[src/rtl/rotl_seq_if.sv]
// -----------------------------------------------------------------------------
// rotl_seq_if
//   Handshake bundle for the rotl_seq left rotator.
//   Input stream  : in_valid / in_ready / in_data / in_amt  (producer -> rotator)
//   Output stream : out_valid / out_ready / out_data        (rotator -> consumer)
//   Modports
//     slave  : the rotator side (accepts words, presents results)
//     master : the environment side (offers words, consumes results)
//   Parameters
//     WIDTH : data width, power of two, >= 2. SHW is derived from it.
// -----------------------------------------------------------------------------
interface rotl_seq_if #(
  parameter int WIDTH = 8
) ();
  localparam int SHW = $clog2(WIDTH);

  logic             in_valid;
  logic             in_ready;
  logic [WIDTH-1:0] in_data;
  logic [SHW-1:0]   in_amt;
  logic             out_valid;
  logic             out_ready;
  logic [WIDTH-1:0] out_data;

  modport slave (
    input  in_valid, in_data, in_amt, out_ready,
    output in_ready, out_valid, out_data
  );

  modport master (
    output in_valid, in_data, in_amt, out_ready,
    input  in_ready, out_valid, out_data
  );
endinterface

[src/rtl/rotl_seq.sv]
// -----------------------------------------------------------------------------
// rotl_seq
//   Multi-cycle left rotator with valid/ready handshakes. Accepts one word and
//   a rotate amount, rotates the word left by that amount and holds the result
//   until the consumer takes it. Rotating left by k undoes a right rotate by k.
//
//   Ports
//     clk    : single clock, all state updates on posedge
//     rst_n  : synchronous active-low reset, sampled on posedge clk
//     bus    : rotl_seq_if.slave
//                in_valid/in_ready/in_data/in_amt  - input word handshake
//                out_valid/out_ready/out_data      - result handshake
//     busy   : high while a word is being rotated or its result is held
//
//   Parameters
//     WIDTH  : data width, must be a power of two and >= 2 (default 8)
//
//   Configuration macro
//     ROTL_FAST_EN : when defined, the rotation is done at the accept edge by a
//                    log2(WIDTH)-stage mux rotator and the ROT state is unused.
//                    When undefined, the word is rotated one bit per clock.
//
//   Latency (accept edge to first cycle with out_valid=1): amt+1 edges in the
//   iterative build, 1 edge in the fast build. in_ready returns only in the
//   cycle after the result handshake, so input and output never overlap.
// -----------------------------------------------------------------------------
module rotl_seq #(
  parameter int WIDTH = 8
) (
  input  logic         clk,
  input  logic         rst_n,
  rotl_seq_if.slave    bus,
  output logic         busy
);
  localparam int SHW = $clog2(WIDTH);

  typedef enum logic [1:0] {
    IDLE = 2'd0,
    ROT  = 2'd1,
    HOLD = 2'd2
  } state_t;

  state_t           state, state_nx;
  logic [WIDTH-1:0] data_r, data_nx;

`ifdef ROTL_FAST_EN
  // Rotate left by amt using one mux stage per amount bit; stage s moves the
  // word by 2**s positions when amt[s] is set.
  function automatic logic [WIDTH-1:0] rotl_stages(
    input logic [WIDTH-1:0] d,
    input logic [SHW-1:0]   amt
  );
    logic [WIDTH-1:0] v;
    v = d;
    for (int s = 0; s < SHW; s++) begin
      if (amt[s]) v = (v << (1 << s)) | (v >> (WIDTH - (1 << s)));
    end
    return v;
  endfunction
`else
  logic [SHW-1:0] cnt, cnt_nx;
`endif

  // ---------------------------------------------------------------------------
  // State register
  // ---------------------------------------------------------------------------
  // NOTE: non-blocking assignments here so every register samples the values
  // from before the edge, independent of statement order across blocks.
  always_ff @(posedge clk) begin
    if (!rst_n) begin
      state  <= IDLE;
      data_r <= '0;
`ifndef ROTL_FAST_EN
      cnt    <= '0;
`endif
    end else begin
      state  <= state_nx;
      data_r <= data_nx;
`ifndef ROTL_FAST_EN
      cnt    <= cnt_nx;
`endif
    end
  end

  // ---------------------------------------------------------------------------
  // Next-state / datapath logic
  // ---------------------------------------------------------------------------
  // NOTE: every signal driven here gets a default first, so no path through
  // the case can leave it unassigned and infer a latch.
  always_comb begin
    state_nx = state;
    data_nx  = data_r;
`ifndef ROTL_FAST_EN
    cnt_nx   = cnt;
`endif

    unique case (state)
      IDLE: begin
        // in_ready is high throughout IDLE once out of reset; the reset
        // branch of the register overrides anything decided here.
        if (bus.in_valid) begin
`ifdef ROTL_FAST_EN
          data_nx  = rotl_stages(bus.in_data, bus.in_amt);
          state_nx = HOLD;
`else
          data_nx  = bus.in_data;
          cnt_nx   = bus.in_amt;
          state_nx = (bus.in_amt == '0) ? HOLD : ROT;
`endif
        end
      end

`ifndef ROTL_FAST_EN
      ROT: begin
        // One position per clock; cnt counts the positions still to go.
        data_nx = {data_r[WIDTH-2:0], data_r[WIDTH-1]};
        cnt_nx  = cnt - SHW'(1);
        if (cnt == SHW'(1)) state_nx = HOLD;
      end
`endif

      HOLD: begin
        if (bus.out_ready) state_nx = IDLE;
      end

      default: state_nx = IDLE;
    endcase
  end

  // ---------------------------------------------------------------------------
  // Outputs
  // ---------------------------------------------------------------------------
  // in_ready is gated by rst_n so no word is taken while reset is asserted.
  assign bus.in_ready  = rst_n && (state == IDLE);
  assign bus.out_valid = (state == HOLD);
  assign bus.out_data  = data_r;
  assign busy          = (state != IDLE);

endmodule

[src/flat_wrapper.sv]
// flat-port wrapper written by rule: the top's interface ports become plain ports
module rotl_seq_flat 
#(
  parameter int WIDTH = 8
)
  (clk, rst_n, busy, bus_in_valid, bus_in_data, bus_in_amt, bus_out_ready, bus_in_ready, bus_out_valid, bus_out_data);
  rotl_seq_if #(.WIDTH(WIDTH)) bus_i ();
  input  logic clk;
  input  logic rst_n;
  output logic busy;
  input wire logic [$bits(bus_i.in_valid)-1:0] bus_in_valid;
  input wire logic [$bits(bus_i.in_data)-1:0] bus_in_data;
  input wire logic [$bits(bus_i.in_amt)-1:0] bus_in_amt;
  input wire logic [$bits(bus_i.out_ready)-1:0] bus_out_ready;
  output wire logic [$bits(bus_i.in_ready)-1:0] bus_in_ready;
  output wire logic [$bits(bus_i.out_valid)-1:0] bus_out_valid;
  output wire logic [$bits(bus_i.out_data)-1:0] bus_out_data;
  assign bus_i.in_valid = bus_in_valid;
  assign bus_i.in_data = bus_in_data;
  assign bus_i.in_amt = bus_in_amt;
  assign bus_i.out_ready = bus_out_ready;
  assign bus_in_ready = bus_i.in_ready;
  assign bus_out_valid = bus_i.out_valid;
  assign bus_out_data = bus_i.out_data;
  rotl_seq #(.WIDTH(WIDTH)) u_core (.clk(clk), .rst_n(rst_n), .bus(bus_i), .busy(busy));
endmodule
[config.mk]
export PLATFORM = ihp-sg13g2
export DESIGN_NAME = rotl_seq_flat
export DESIGN_NICKNAME = d
export VERILOG_FILES = /design/src/rtl/rotl_seq_if.sv /design/src/rtl/rotl_seq.sv /design/src/flat_wrapper.sv
export SDC_FILE = /design/constraint.sdc
export NUM_CORES = 1
export LEC_CHECK = 0
export BUFFER_PORTS_ARGS = -buffer_cell sg13g2_buf_4
export CORE_AREA = 18 18 81 84
export DETAILED_ROUTE_END_ITERATION = 16
export DIE_AREA = 0 0 99 102
export SLEW_MARGIN = 25
export SYNTH_ARGS = -nofsm -noshare
export SYNTH_HDL_FRONTEND = slang
export SYNTH_SLANG_ARGS = --single-unit
[constraint.sdc]
create_clock -name clk -period 2 [get_ports clk]
set_input_delay 0 -clock clk [delete_from_list [all_inputs] [get_ports clk]]
set_output_delay 0 -clock clk [all_outputs]
set_load 0.1 [all_outputs]
==> impl_results.md <==
- DRT Metal2 WL: 1277 um
- Total I/O pin count: 26
- Cell internal pwr: 507.9 uW
- Number of cell rows: 17
- Antenna Diode Count: 0
- Transition time of the tightest slew-check pin: 0.2236 ns
- Clock period minus worst slack: 0.9487 ns
- Clock share of power: 0.117
- Number of unique standard cell types used by synthesis: 22
- Total GRT Usage: 0.03859
- Area of the multi-input gates: 669.5 sq um
- Initial antenna violation count: 0
- Post-Synthesis Cell Area: 1430 sq um
- Maximum clock skew at final layout: 0.005358 ns
- Post-CTS Setup Bufs: 0
- CTS tree: built
- Worst-path cell chain: inv_1, o21ai_1, buf_1, nand2b_1, a21oi_1
- First-pass detailed-route iteration total: 6
- Total Routed Length: 2613 um
- Post-DR vias/cell: 5.106
- Maximum root-to-sink buffer count: 2
- Input/output buffers: 25
- Sequential Power Share: 0.560
- Switching power of the nets: 210.8 uW
- Die ar.: 10,100 sq um
- Total DRC errors in the routed layout: 0
- Setup violation total in the final timing report: 0
- Clock root buffer: buf_2
- Kind of start point of the critical path: flop
- Count of endpoints failing hold in the final timing report: 0
- Number of max-slew violations in the final report: 0
- Effective utilization at floorplan: 0.3566
- Part of the power in combinational logic: 0.323
- Flop2flop setup slack: 1.05 ns
- Reported max-cap violation count: 0
- Routed length on Metal3: 1236 um
- RSZ-0062 raised after global routing: no
- Antenna Nets Post-Route: 0
- Maximum level of the CTS H-tree: 1
- Post-Layout Inst Area: 1882 sq um
- Num tapcells: 0
- Maximum clock rate: 1054 MHz
- Max FO, Critical Path: 8
- Setup TNS: 0 ns
- Number of sinks handled by clock tree synthesis: 13
- Number of global-route vias before repair: 726
- Critical Path Slowest Stage Cell: dfrbpq_1
- Die X: 99 um
- Flip-flop and latch count after synthesis: 13
- Critical path capture point type: flop
- Sequential-to-total area share from yosys stat: 0.4455
- Largest incremental delay on the critical path: 0.27 ns
- Final routed wire length divided by cell count: 19.80 um
- Sw Ratio: 0.2932
- Relative slew slack: 0.9108
- Worst Path Required: 2.05 ns
- DP HPWL: 2196 um
- Fraction of final layout cells with drive strength greater than 1: 0.2197
- Global-route wire length before repair: 4298 um
- Leakage power summed over all cells: 0.1437 uW
- Synth-to-Final Area Change: 31.60%
- Worst VDD drop: 0.001691 V
- Avg Inst Size Synth: 15.89 sq um
- Warning count from the yosys run: 1
- Die height: 102 um
- Count of buffer and inverter cells on the critical path: 2
- Gate count of the mapped netlist: 90
- Max-fanout violation count: 0
- Placer's final routability congestion estimate: 0.4776
- 1st-iter DRT viols: 41
- Cell area after placement: 1833 sq um
- Number of fill cells in the layout: 253
- Routed length on Metal4: 99 um
- CP arrival: 1.00 ns
- Total power density per cell area: 382.0 nW/um^2
- Maximum number of pins on one net before global-route repair: 9
- Core ar.: 4010 sq um
- Final layout net count: 148
- Total global routing overflow: 0
- Vias post-DR: 674
- Number of buffers added by the clock tree synthesis step: 3
- Reg clk slew, reported paths: 0.08 ns
- Crit Path Category: reg2reg
- Class of the worst hold path: in2reg
- Final clock period utilization by the worst path: 0.4743
- Top cell family by delay on the critical path: buffers and inverters
- Result of the run: finished, final reports clean
- Sequential cell area in the final layout: 636.9 sq um
- Worst-Skew Late Latency: 0.17 ns
## cell usage in the layout (no fill, tap or decap)
master / instances
buf_2: 3
buf_4: 25
or2_1: 3
and4_1: 1
nand2b_1: 13
nor2_1: 2
nand3_1: 2
nand3b_1: 2
inv_1: 7
buf_1: 5
a21oi_1: 9
a22oi_1: 2
nor2b_1: 2
a21oi_2: 1
nand2_1: 9
dfrbpq_1: 13
dlygate4sd3_1: 1
o21ai_1: 8
a221oi_1: 1
and2_1: 1
tiehi: 13
nor3_1: 1
mux2_1: 8
## per-layer routing
layer	up-vias	GRT usage	share of wire
Metal5	-	0	0
Metal4	0	0.001410	0.038
Metal3	14	0.06392	0.47
Metal2	279	0.09168	0.49
Metal1	381	-	-
## cell usage after synthesis (all sizes together)
master / instances / area, sq um
a21oi: 10 / 96.16
a221oi: 1 / 14.52
a22oi: 2 / 21.70
and2: 1 / 9.072
and4: 1 / 14.52
buf: 5 / 83.46
dfrbpq: 13 / 636.9
inv: 6 / 32.66
mux2: 8 / 145.2
nand2: 9 / 65.32
nand2b: 13 / 117.9
nand3: 2 / 18.14
nand3b: 2 / 25.40
nor2: 2 / 14.52
nor2b: 2 / 18.14
nor3: 1 / 9.072
o21ai: 8 / 72.58
or2: 3 / 27.22
tiehi: 1 / 7.258
## cells by family after synthesis
logic type | count (synthesis) | synth area share
AO/OA/AOI/OAI | 21 | 0.1434
other | 1 | 0.005076
multiplexers | 8 | 0.1015
flip-flops | 13 | 0.4455
buffers and inverters | 11 | 0.08122
AND/OR/NAND/NOR | 36 | 0.2234
## flip-flops by register name, indices dropped and copies added (netlist names)
| signal | cells |
|---|---|
| u_core.bus.out_data | 8 |
| u_core.state | 2 |
| u_core.cnt | 3 |
## layout make-up
cell class | instances | share of cell area
Clock buffer | 3 | 0.01446
Clock inverter | 1 | 0.002893
Inverter | 6 | 0.01736
Multi-Input combinational cell | 65 | 0.3558
Sequential cell | 13 | 0.3385
Tie cell | 13 | 0.05014
Timing Repair Buffer | 31 | 0.2208
## power by group through the flow
stage                     logic (uW)  clock network (uW)  registers, uW
final                            232                84.0            403
after detailed placement         232                   0            411
after global routing             249                98.3            405
after floorplan                  131                   0            460
after global placement           230                   0            410
after CTS                        234                88.5            403
## worst paths after layout
kind / startpoint / depth (start not counted) / endpoint
worst max register to register: u_core.state[1]$_SDFFE_PN0P_ / 5 / u_core.bus.out_data[3]$_SDFFE_PN0P_
worst min-delay path: bus_out_ready / 3 / u_core.state[1]$_SDFFE_PN0P_
worst max-delay path: u_core.state[1]$_SDFFE_PN0P_ / 5 / u_core.bus.out_data[3]$_SDFFE_PN0P_
worst min register to register: u_core.bus.out_data[4]$_SDFFE_PN0P_ / 2 / u_core.bus.out_data[4]$_SDFFE_PN0P_
## worst register-to-register path, delay by kind of cell, from the launching register on
family / cells / stage delay (ns)
simple gates: 1 / 0.11
flops: 1 / 0.27
buf+inv: 2 / 0.29
compound gates: 2 / 0.16
## what timing repair did
action,4_1_cts,5_1_grt
hold buffers,1,0
endpoints found under the hold margin,2,0
gates resized for setup,0,0
## metrics by stage
step	hold WS, ns	util	setup WS, ns	power (uW)	cells
after global routing	0.06108	0.4692	0.9534	752.0	132
after detailed placement	0.1732	0.4570	1.067	642.7	127
after CTS	0.07143	0.4692	1.040	725.0	132
after floorplan	0.08654	-	0.6585	591.1	102
after global placement	0.1704	0.4570	1.113	640.3	127
final	0.06773	0.4692	1.051	718.8	132
Note: power is estimated with default switching activity, not from simulation.
